`src/rtl/axil_reg_slave.sv`:
```
// AXI4-Lite register-bank responder with independent AW/W buffers and B/R response generation.
// Optional non-secure access filtering: define AXIL_REG_SLAVE_SECURE_CHECK_EN.
module axil_reg_slave #(
  parameter int unsigned N_REGS                          = 8,
  parameter int unsigned DATA_WIDTH                      = 32,
  parameter int unsigned ADDR_WIDTH                      = 32,
  parameter logic [N_REGS*DATA_WIDTH-1:0] RESET_VAL_FLAT = '0,
  parameter logic [N_REGS-1:0] SECURE_REGS               = '0
) (
  input  logic                         aclk,
  input  logic                         aresetn,
  input  logic [ADDR_WIDTH-1:0]        awaddr_i,
  input  logic [2:0]                   awprot_i,
  input  logic                         awvalid_i,
  output logic                         awready_o,
  input  logic [DATA_WIDTH-1:0]        wdata_i,
  input  logic [DATA_WIDTH/8-1:0]      wstrb_i,
  input  logic                         wvalid_i,
  output logic                         wready_o,
  output logic [1:0]                   bresp_o,
  output logic                         bvalid_o,
  input  logic                         bready_i,
  input  logic [ADDR_WIDTH-1:0]        araddr_i,
  input  logic [2:0]                   arprot_i,
  input  logic                         arvalid_i,
  output logic                         arready_o,
  output logic [DATA_WIDTH-1:0]        rdata_o,
  output logic [1:0]                   rresp_o,
  output logic                         rvalid_o,
  input  logic                         rready_i,
  output logic [N_REGS*DATA_WIDTH-1:0] reg_o,
  output logic [N_REGS-1:0]            wr_pulse_o
);

  localparam int unsigned STRB_W   = DATA_WIDTH / 8;
  localparam int unsigned ADDR_LSB = $clog2(STRB_W);
  localparam int unsigned IDX_W    = (N_REGS > 1) ? $clog2(N_REGS) : 1;
  localparam logic [1:0]  RESP_OKAY   = 2'b00;
  localparam logic [1:0]  RESP_SLVERR = 2'b10;

  logic                  live_q;
  logic                  aw_full_q, aw_full_d;
  logic [IDX_W-1:0]      aw_idx_q, aw_idx_d;
  logic                  w_full_q, w_full_d;
  logic [DATA_WIDTH-1:0] wdata_q, wdata_d;
  logic [STRB_W-1:0]     wstrb_q, wstrb_d;
  logic                  bvalid_q, bvalid_d;
  logic [1:0]            bresp_q, bresp_d;
  logic                  rvalid_q, rvalid_d;
  logic [DATA_WIDTH-1:0] rdata_q, rdata_d;
  logic [1:0]            rresp_q, rresp_d;
  logic [N_REGS-1:0]     pulse_q, pulse_d;
  logic [DATA_WIDTH-1:0] regs_q [N_REGS];
  logic [DATA_WIDTH-1:0] regs_d [N_REGS];

  logic             aw_hs, w_hs, ar_hs, commit;
  logic [IDX_W-1:0] aw_idx_in, ar_idx;
  logic             aw_ok, ar_ok;
  logic             unused_inputs;

  assign aw_idx_in = awaddr_i[ADDR_LSB +: IDX_W];
  assign ar_idx    = araddr_i[ADDR_LSB +: IDX_W];

  // Ready outputs stay low until the first clock edge after reset release.
  assign awready_o = live_q && !aw_full_q;
  assign wready_o  = live_q && !w_full_q;
  assign arready_o = live_q && (!rvalid_q || rready_i);

  assign aw_hs  = awvalid_i && awready_o;
  assign w_hs   = wvalid_i && wready_o;
  assign ar_hs  = arvalid_i && arready_o;
  assign commit = aw_full_q && w_full_q && (!bvalid_q || bready_i);

`ifdef AXIL_REG_SLAVE_SECURE_CHECK_EN
  logic aw_ns_q, aw_ns_d;

  assign aw_ok = (32'(aw_idx_q) < N_REGS) && !(aw_ns_q && SECURE_REGS[aw_idx_q]);
  assign ar_ok = (32'(ar_idx) < N_REGS) && !(arprot_i[1] && SECURE_REGS[ar_idx]);
  assign aw_ns_d = aw_hs ? awprot_i[1] : aw_ns_q;

  always_ff @(posedge aclk or negedge aresetn) begin
    if (!aresetn) aw_ns_q <= 1'b0;
    else          aw_ns_q <= aw_ns_d;
  end

  assign unused_inputs = ^{awaddr_i, araddr_i, awprot_i[2], awprot_i[0], arprot_i[2], arprot_i[0]};
`else
  assign aw_ok = 32'(aw_idx_q) < N_REGS;
  assign ar_ok = 32'(ar_idx) < N_REGS;
  assign unused_inputs = ^{awaddr_i, araddr_i, awprot_i, arprot_i};
`endif

  always_comb begin
    aw_full_d = aw_full_q;
    aw_idx_d  = aw_idx_q;
    w_full_d  = w_full_q;
    wdata_d   = wdata_q;
    wstrb_d   = wstrb_q;
    bresp_d   = bresp_q;
    rdata_d   = rdata_q;
    rresp_d   = rresp_q;
    regs_d    = regs_q;
    pulse_d   = '0;
    bvalid_d  = bvalid_q && !bready_i;
    rvalid_d  = rvalid_q && !rready_i;

    // Handshakes only happen into empty buffers and commit only drains full ones, so order is free.
    if (commit) begin
      aw_full_d = 1'b0;
      w_full_d  = 1'b0;
      bvalid_d  = 1'b1;
      bresp_d   = aw_ok ? RESP_OKAY : RESP_SLVERR;
      if (aw_ok) begin
        pulse_d[aw_idx_q] = 1'b1;
        for (int unsigned k = 0; k < STRB_W; k++) begin
          if (wstrb_q[k]) regs_d[aw_idx_q][8*k +: 8] = wdata_q[8*k +: 8];
        end
      end
    end
    if (aw_hs) begin
      aw_full_d = 1'b1;
      aw_idx_d  = aw_idx_in;
    end
    if (w_hs) begin
      w_full_d = 1'b1;
      wdata_d  = wdata_i;
      wstrb_d  = wstrb_i;
    end

    // Reads sample regs_q, so a read colliding with a commit sees the old value.
    if (ar_hs) begin
      rvalid_d = 1'b1;
      rdata_d  = ar_ok ? regs_q[ar_idx] : '0;
      rresp_d  = ar_ok ? RESP_OKAY : RESP_SLVERR;
    end
  end

  always_ff @(posedge aclk or negedge aresetn) begin
    if (!aresetn) begin
      live_q    <= 1'b0;
      aw_full_q <= 1'b0;
      aw_idx_q  <= '0;
      w_full_q  <= 1'b0;
      wdata_q   <= '0;
      wstrb_q   <= '0;
      bvalid_q  <= 1'b0;
      bresp_q   <= '0;
      rvalid_q  <= 1'b0;
      rdata_q   <= '0;
      rresp_q   <= '0;
      pulse_q   <= '0;
      for (int unsigned i = 0; i < N_REGS; i++) begin
        regs_q[i] <= RESET_VAL_FLAT[i*DATA_WIDTH +: DATA_WIDTH];
      end
    end else begin
      live_q    <= 1'b1;
      aw_full_q <= aw_full_d;
      aw_idx_q  <= aw_idx_d;
      w_full_q  <= w_full_d;
      wdata_q   <= wdata_d;
      wstrb_q   <= wstrb_d;
      bvalid_q  <= bvalid_d;
      bresp_q   <= bresp_d;
      rvalid_q  <= rvalid_d;
      rdata_q   <= rdata_d;
      rresp_q   <= rresp_d;
      pulse_q   <= pulse_d;
      regs_q    <= regs_d;
    end
  end

  assign bvalid_o   = bvalid_q;
  assign bresp_o    = bresp_q;
  assign rvalid_o   = rvalid_q;
  assign rdata_o    = rdata_q;
  assign rresp_o    = rresp_q;
  assign wr_pulse_o = pulse_q;

  for (genvar g = 0; g < N_REGS; g++) begin : g_reg_out
    assign reg_o[g*DATA_WIDTH +: DATA_WIDTH] = regs_q[g];
  end

endmodule

```
`config.mk`:
```
export PLATFORM = asap7
export DESIGN_NAME = axil_reg_slave
export DESIGN_NICKNAME = d
export VERILOG_FILES = /design/src/rtl/axil_reg_slave.sv
export SDC_FILE = /design/constraint.sdc
export NUM_CORES = 1
export LEC_CHECK = 0
export BUFFER_PORTS_ARGS = -buffer_cell BUFx2_ASAP7_75t_R
export CORE_ASPECT_RATIO = 0.75
export CORE_MARGIN = 1.5
export CORE_UTILIZATION = 50
export CORNER = BC
export DETAILED_ROUTE_END_ITERATION = 16
export PLACE_DENSITY = 0.75
export SLEW_MARGIN = 10
export SYNTH_ARGS = -nofsm -noshare
export SYNTH_HDL_FRONTEND = slang
export SYNTH_SLANG_ARGS = --single-unit
```
`constraint.sdc`:
```
# times in ps, capacitances in fF
create_clock -name aclk -period 410 [get_ports aclk]
set_input_delay 61.5 -clock aclk [delete_from_list [all_inputs] [get_ports aclk]]
set_output_delay 61.5 -clock aclk [all_outputs]
set_load 1 [all_outputs]
```
# == Word-level counts from Yosys, hierarchy flattened ==
# Index checks and enable logic that the tools add are counted.
# classes
order_cmp,5
n_mux,30
n_bitwise,2
n_reduce_logical,22
# ops
cell,n
256-bit two-way mux,7
256-bit bitwise mux,4
32-bit demux with 3-bit select,4
32-bit binary-select mux with 3-bit select,1
32-bit two-way mux,3
24-bit two-way mux,1
16-bit two-way mux,1
8-bit two-way mux,2
1-bit logical AND,12
4-bit greater-or-equal comparator (second input constant),2
3-bit NOT with 4-bit output,2
1-bit logical NOT,6
1-bit two-way mux,6
3-bit by 4-bit less-than comparator with 1-bit output (second input constant),1
4-bit by 1-bit less-than comparator with 1-bit output (second input constant),1
2-bit nonzero test,2
1-bit demux with 3-bit select,1
3-bit by 1-bit greater-or-equal comparator with 1-bit output (second input constant),1
1-bit logical OR,2
# totals
reg_bits,340
inputBits,113

# == Longest topological paths before layout ==
# Gate-level depths: netlist of run 1.
# depth
word_depth,16
mapped_depth,8
depth_no_buf,4

# == Worst setup path before layout of run 1 ==
# Ideal clock, no wire load.
# synth_path
path_type,input port to flip-flop
startpoint,in bready_i
endpoint,reg regs_q (netlist bit reg_o[198])
arrival_ps,197.1
required_ps,395.3
slack_ps,198.3
stages,7
cell_sequence,OR2x2 > BUFx3 > BUFx3 > AND5x2 > BUFx3 > NAND2x1 > OA21x2
# synth_between
elab_chain_len,2
# synth_lines
item,line,rtl
from (decl),22,"input logic bready_i,"
1-bit logical OR,72,assign commit = aw_full_q && w_full_q && (!bvalid_q || bready_i);
1-bit logical AND,72,
"to (signal, indexed assignment)",153,regs_q[i] <= RESET_VAL_FLAT[i*DATA_WIDTH +: DATA_WIDTH];
to (signal assigned),168,regs_q <= regs_d;
to (decl),53,logic [DATA_WIDTH-1:0] regs_q [N_REGS];
# Every way passes these cells.
# A chain may end at the register's enable or synchronous reset.

# == Worst setup path in the final report of run 1 ==
# layout_path
startpoint,reg aw_idx_q[0]
endpoint,reg regs_q (netlist bit reg_o[92])
# layout_between
elab_chain_len,13
# layout_lines
item,line,rtl
from (decl),43,"logic [IDX_W-1:0] aw_idx_q, aw_idx_d;"
from (signal assigned),158,aw_idx_q <= aw_idx_d;
3-bit NOT with 4-bit output (not written as such) *,116,if (wstrb_q[k]) regs_d[aw_idx_q][8*k +: 8] = wdata_q[8*k +: 8];
32-bit demux with 3-bit select,116,
256-bit bitwise mux,116,
256-bit two-way mux,116,
256-bit two-way mux,108,if (commit) begin
256-bit bitwise mux,116,
256-bit two-way mux,116,
256-bit two-way mux,108,
256-bit bitwise mux,116,
256-bit two-way mux,116,
256-bit two-way mux,108,
256-bit bitwise mux,116,
256-bit two-way mux *,116,
# Every way passes the cells marked *; elsewhere a longest branch is shown, timed or not. The select of a mux whose other input is x is not followed.

==> reports/qor.tcl, run 1 <==
set qor(outcome) {finished, violations left}
set qor(violations) {negative hold slack}
set qor(worst_r2r_startpoint) {aw_idx_q[0]}
set qor(floorplan.die.width_um) 29.5
set qor(sw_frac_of_total) 0.380
set qor(total_die_area_um2) 675
set qor(power.ir.vdd_worst_v) 0.00556
set qor(finish.net_count) 2560
set qor(number_of_max_slew_violations_in_the_final_report) 0
set qor(yosys_warnings) 1
set qor(grt_pass1_vias) 17100
set qor(remaining_drc_errors) 0
set qor(hold_ws_ps) -0.120
set qor(clock_power_share) 0.177
set qor(final.period_utilization) 0.762
set qor(synthFlopType) {DFFASRHQNx1_ASAP7_75t_R}
set qor(grtUsageTotal) 0.118
set qor(finalWorstPathRequiredPeriod_ps) 312
set qor(post-synth-top-area-cell) {DFFASRHQNx1_ASAP7_75t_R}
set qor(grt_pass1_wl_mm) 10.2
set qor(clock_sink_count) 340
set qor(die_h_um) 22.9
set qor(r2r_slack_ps) 98
set qor(area_occupied_by_registers_um2) 129
set qor(h-tree-depth) 1
set qor(synth_common_cells) {DFFASRHQNx1_ASAP7_75t_R, INVx1_ASAP7_75t_R, OA21x2_ASAP7_75t_R}
set qor(filler_cell_count) 2709
set qor(clkTransAtPathRegs_ps) 15
set qor(max-slew-margin-rel) 0.398
set qor(max-clock-path-buffers) 3
set qor(crit_path_start_kind) {register}
set qor(coreArea_um2) 522
set qor(post-synth-top-area-fraction) 0.489
set qor(asyncSetResetFlopFracSynth) 1.00
set qor(routed-wl-m4_um) 976
set qor(signal_arrival_time_at_the_worst_endpoint_ps) 369
set qor(area_growth_syn_to_layout_pct) 16.9
set qor(top_level_pins) 418
set qor(least_margin_pin_slew_ps) 193
set qor(route.m3.wl_mm) 3.28
set qor(vias_per_cell) 7.38
set qor(synth.cell_area_um2) 263
set qor(tritoncts) {built}
set qor(yosys_register_bits) 340
set qor(synth_most_common_cell) {DFFASRHQNx1_ASAP7_75t_R}
set qor(cts_made_buffers) 18
set qor(syn_avg_cell_area_um2) 0.143
set qor(multi_input_comb_area_um2) 108
set qor(placement.setup.worst_slack_ps) 118
set qor(m2_length_mm) 2.36
set qor(p_sw_uw) 2010
set qor(num_antenna_cells) 0
set qor(timing.hold.worst.class) {primary input to asynchronous set/reset pin}
set qor(synth.top_cells.by_area) {DFFASRHQNx1_ASAP7_75t_R, OA21x2_ASAP7_75t_R, NAND2x1_ASAP7_75t_R}
set qor(drt_first_pass_iters) 4
set qor(max-cap-violations) 0
set qor(finalSetupViolations) 0
set qor(timing.setup.tns_ps) 0
set qor(grt_remaining_overflow) 0
set qor(io_buffers) 349
set qor(dp.final_hpwl_mm) 5.05
set qor(worst-setup-path-type) {register to register}
set qor(initial_utilization) 0.505
set qor(routed_wirelength_mm) 6.85
set qor(cp_data_required_time_ps) 467
set qor(rsz0062_at_grt) {no}
set qor(largest_clock_skew_in_the_final_design_ps) 8.20
set qor(leakagePower_uw) 0.161
set qor(cts_repair_resize_count) 0
set qor(placementRows) 73
set qor(reg2reg_depth) 6
set qor(worstReg2RegEnd) {reg_o[92]}
set qor(end_kind) {register}
set qor(via_count) 19500
set qor(synth.distinct_cells) 25
set qor(fmax_mhz) 3200
set qor(cts-root-buf) {BUFx8_ASAP7_75t_R}
set qor(drive_gt1_frac) 0.326
set qor(routability_congestion_estimate_from_global_placement) 0.591
set qor(power_frac_comb) 0.385
set qor(final_critical_path_setup_slack_ps) 97.7
set qor(largest_net_degree_at_the_start_of_global_routing) 87
set qor(timing_hold_violations_final) 1
set qor(route.detailed.wl_per_inst_um) 2.59
set qor(internal-power_uw) 3270
set qor(antenna_left) 0
set qor(critical_path.max_fanout) 24
set qor(dr.first_iter.drc_count) 492
set qor(power.density_mw_per_mm2) 17100
set qor(synth_seq_area_share) 0.489
set qor(clock_latency_ps) 69
set qor(netlist_instances) 1848
set qor(seq_power_share) 0.438
==> cell type report <==
class / count / area share
inverter: 317 / 0.0450
multi-input combinational: 1039 / 0.350
tie: 345 / 0.0490
clock buffer: 27 / 0.0230
tap: 183 / 0.0173
sequential: 340 / 0.418
clock inverter: 5 / 0.00137
timing repair buffer: 386 / 0.0959
==> power groups by stage <==
| stage | logic [µW] | registers, µW | clock network, µW |
|---|---|---|---|
| final | 2030 | 2310 | 935 |
| after CTS | 2040 | 2310 | 936 |
| after detailed placement | 2030 | 2330 | 0 |
| after global placement | 2010 | 2330 | 0 |
| after global routing | 2130 | 2340 | 968 |
| after floorplan | 1760 | 2020 | 0 |
==> stage by stage <==
step | hold slack [ps] | total power, µW | cell area (µm²) | instances | util
after floorplan | 44.6 | 3780 | 278 | 2191 | -
after global placement | 48.2 | 4330 | 300 | 2600 | 0.574
after detailed placement | 48.2 | 4360 | 300 | 2600 | 0.574
after CTS | 0.0689 | 5280 | 307 | 2636 | 0.589
after global routing | 0.0594 | 5440 | 308 | 2642 | 0.591
final | -0.120 | 5280 | 308 | 2642 | 0.591
==> worst max path at each step <==
stage                           start    endpoint  slack [ps]
after floorplan              bready_i  reg_o[198]         198
after global placement    aw_idx_q[0]   reg_o[91]         123
after detailed placement  aw_idx_q[0]   reg_o[92]         118
after CTS                 aw_idx_q[0]   reg_o[90]         109
after global routing      aw_idx_q[0]   reg_o[92]          94
final                     aw_idx_q[0]   reg_o[92]          98
==> worst max-delay path: stages (launching register included) <==
cell	delay (ps)
DFFASRHQNx1_ASAP7_75t_R	40
BUFx3_ASAP7_75t_R	25
INVx1_ASAP7_75t_R	40
OR5x1_ASAP7_75t_R	74
BUFx6f_ASAP7_75t_R	33
NOR2x1_ASAP7_75t_R	45
AOI21x1_ASAP7_75t_R	12
==> cells by family (layout without fill, tap and decap cells) <==
group,Yosys count,after routing,synth area share
buf+inv,467,735,0.102
other cells,2,345,0.000332
flops,340,340,0.489
simple gates,389,389,0.142
compound gates,650,650,0.267
==> placed cells by master, fill, tap and decap left out, drive strengths merged <==
cell type  instances
AND3               2
OR4                2
AO21             169
AOI21            128
INV              322
AND2               8
NOR2             122
NAND2            227
OR5                6
DFFASRHQN        340
BUF              413
OR3                1
OA21             257
OA31              32
AND5              16
OR2                4
TIELO              4
TIEHI            341
OA211             64
NAND3              1
==> flip-flops by register name, summed over array words and instances, names as in the netlist, 3 cells and up <==
register	flops
wdata_q	32
wstrb_q	4
reg_o	256
aw_idx_q	3
rdata_o	32
wr_pulse_o	8
==> what timing repair did <==
item,in CTS,in global routing
endpoints found under the hold margin,10,5
hold buffers,4,5
setup buffers,0,0
==> metal layers <==
layer / vias up / global-route usage
M1: 6758 / -
M2: 10800 / 0.282
M3: 1670 / 0.237
M4: 282 / 0.0396
M5: 2 / 0.0204
M6: 0 / 0
M7: - / 0
No activity file was read; power rests on OpenSTA's default activity.
==> run 2, diff against run 1 <==
- clock period: 410 -> 290 ps (I/O delays scaled with it)
==> run 2 against run 1 <==
  * The flow now finishes without violations
  * Critical endpoint is now reg_o[73]
  * Sequential share of layout area shrank 0.79 points
  * Wire length is 1.5% higher
  * Largest cell class unchanged
  * Die area is the same
  * Critical path depth is 1 lower
==> reports/qor.tcl, run 2 (synthesis results as in run 1) <==
set qor(outcome) {complete, no violations}
set qor(drive_gt1_frac) 0.349 ;# +0.0225
set qor(commonest_non_fill_non_tap_cells_in_the_layout) {BUFx2_ASAP7_75t_R, TIEHIx1_ASAP7_75t_R, DFFASRHQNx1_ASAP7_75t_R, INVx1_ASAP7_75t_R, OA21x2_ASAP7_75t_R}
set qor(grt_remaining_overflow) 0 ;# unchanged
set qor(finalWorstPathRequiredPeriod_ps) 257 ;# -55.5 ps
set qor(floorplan.die.width_um) 29.5 ;# unchanged
set qor(m2_length_mm) 2.41 ;# +2.1%
set qor(path_cells) {OR2x2, OR5x1, BUFx3, NOR2x1, AOI21x1}
set qor(routed-wl-m4_um) 952 ;# -2.5%
set qor(cp_data_required_time_ps) 349 ;# -118 ps
set qor(clock_latency_ps) 69 ;# about the same
set qor(io_buffers) 349 ;# unchanged
set qor(placed_cells_incl_taps) 2616 ;# +0.62%
set qor(timing.setup.tns_ps) 0 ;# unchanged
set qor(critical_path.startpoint) {w_full_q}
set qor(max-clock-path-buffers) 3 ;# unchanged
set qor(via_count) 19900 ;# +1.8%
set qor(vias_per_cell) 7.28 ;# -1.4%
set qor(finalSetupViolations) 0 ;# unchanged
set qor(worst_r2r_startpoint) {w_full_q}
set qor(drt_first_pass_iters) 4 ;# unchanged
set qor(timing.hold.worst.class) {primary input to register}
set qor(final.period_utilization) 0.886 ;# +0.124
set qor(signal_arrival_time_at_the_worst_endpoint_ps) 315 ;# -54 ps
set qor(area_growth_syn_to_layout_pct) 19.1
set qor(cts-root-buf) {BUFx8_ASAP7_75t_R}
set qor(clkTransAtPathRegs_ps) 21 ;# +7 ps
set qor(crit_path_top_delay_cell) {DFFASRHQNx1_ASAP7_75t_R}
set qor(least_margin_pin_slew_ps) 148 ;# -44.7 ps
set qor(cts_repair_resize_count) 0 ;# unchanged
set qor(clock_sink_count) 340 ;# unchanged
set qor(grt_pass1_vias) 17400 ;# +1.4%
set qor(worstPathBufferInverterCount) 1 ;# -2
set qor(largest_net_degree_at_the_start_of_global_routing) 53 ;# -39%
set qor(timing_hold_violations_final) 0 ;# -1
set qor(hold_path_start) {wstrb_i[1]}
set qor(max-slew-margin-rel) 0.537 ;# +0.140
set qor(fmax_mhz) 3890 ;# +22%
set qor(dr.first_iter.drc_count) 492 ;# unchanged
set qor(leakagePower_uw) 0.165 ;# +2.3%
set qor(placement.setup.worst_slack_ps) 44.6 ;# -73.9 ps
set qor(cts_made_buffers) 18 ;# unchanged
set qor(route.m3.wl_mm) 3.34 ;# +2.1%
set qor(routability_congestion_estimate_from_global_placement) 0.584 ;# -1.1%
set qor(power.density_mw_per_mm2) 23700 ;# +38%
set qor(grtUsageTotal) 0.120 ;# +0.00178
set qor(non_filler_cells_final) 2727 ;# +3.2%
set qor(die_h_um) 22.9 ;# unchanged
set qor(finish.net_count) 2645 ;# +3.3%
set qor(largest_clock_skew_in_the_final_design_ps) 8.50 ;# +0.295 ps
set qor(remaining_drc_errors) 0 ;# unchanged
set qor(report.power.total_uw) 7430 ;# +41%
set qor(max-cap-violations) 0 ;# unchanged
set qor(initial_utilization) 0.505 ;# unchanged
set qor(antenna_left) 0 ;# unchanged
set qor(placementRows) 73 ;# unchanged
set qor(worst-setup-path-type) {register to register}
set qor(num_antenna_cells) 0 ;# unchanged
set qor(grt_pass1_wl_mm) 10.3 ;# +1.2%
set qor(power.ir.vdd_worst_v) 0.00757 ;# +36%
set qor(critical_path.max_fanout) 28 ;# +17%
set qor(tritoncts) {built}
set qor(flip_flop_count_of_the_largest_register_all_copies_and_words_added) 256 ;# unchanged
set qor(routed_wirelength_mm) 6.95 ;# +1.5%
set qor(number_of_max_slew_violations_in_the_final_report) 0 ;# unchanged
set qor(cpPeakStageDelay_ps) 63 ;# -12 ps
set qor(filler_cell_count) 2688 ;# -0.78%
set qor(timing.critical_path.max_delay_family) {simple AND/OR/NAND/NOR gates}
set qor(crit_path_start_kind) {register}
set qor(dp.final_hpwl_mm) 5.14 ;# +1.7%
set qor(final_critical_path_setup_slack_ps) 33.2 ;# -64.5 ps
set qor(total_die_area_um2) 675 ;# unchanged
set qor(coreArea_um2) 522 ;# unchanged
set qor(rsz0062_at_grt) {no}
set qor(mostFrequentLayoutCell) {BUFx2_ASAP7_75t_R}
set qor(top_level_pins) 418 ;# unchanged
set qor(route.detailed.wl_per_inst_um) 2.55 ;# -1.7%
set qor(h-tree-depth) 1 ;# unchanged
set qor(end_kind) {register}
run 2: metrics by stage:
stage / instance area, µm² / hold slack, ps / utilization
global placement: 301 / 48.2 / 0.577
CTS: 314 / 2.11 / 0.602
detailed placement: 301 / 48.1 / 0.577
floorplan: 278 / 26.6 / -
global route: 314 / 1.16 / 0.602
finish: 314 / 1.49 / 0.602
run 2: metal layers:
metal,GRT usage,part of all wire
M7,0,0
M4,0.0346,0.14
M5,0.0216,0.035
M6,0,0
M3,0.239,0.48
M2,0.293,0.35
run 2: worst min-delay path, delay by kind of cell:
kind / cells / cell delay [ps]
AO/OA/AOI/OAI: 1 / 12
AND/OR/NAND/NOR: 1 / 15
buffers and inverters: 1 / 13
run 2: where the power goes:
| group | switching (µW) | internal, µW |
|---|---|---|
| registers | 775 | 2490 |
| logic | 1440 | 1460 |
| clock network | 621 | 647 |
| total | 2830 | 4600 |
run 2: worst paths after layout:
kind	end	slack, ps	cells after the start
hold / removal	wstrb_q[1]	1	3
setup reg to reg	reg_o[73]	33	5
setup / recovery	reg_o[73]	33	5
min in group asynchronous	reg_o[118]	4	3
max in group asynchronous	reg_o[204]	176	4
hold reg to reg	reg_o[163]	48	2
run 2: area by class of cell:
| type | instances | area, µm² | share of cell area |
|---|---|---|---|
| Tap cell | 183 | 5.34 | 0.0170 |
| Timing Repair Buffer | 471 | 35.8 | 0.114 |
| Tie cell | 345 | 15.1 | 0.0481 |
| Inverter | 317 | 13.9 | 0.0442 |
| Clock inverter | 5 | 0.394 | 0.00125 |
| Clock buffer | 27 | 6.71 | 0.0214 |
| Sequential cell | 340 | 129 | 0.411 |
| Multi-Input combinational cell | 1039 | 108 | 0.343 |
run 2: what timing repair did:
item	CTS	global route
hold endpoints to repair	103	1
setup buffers	0	0
hold buffers	78	1
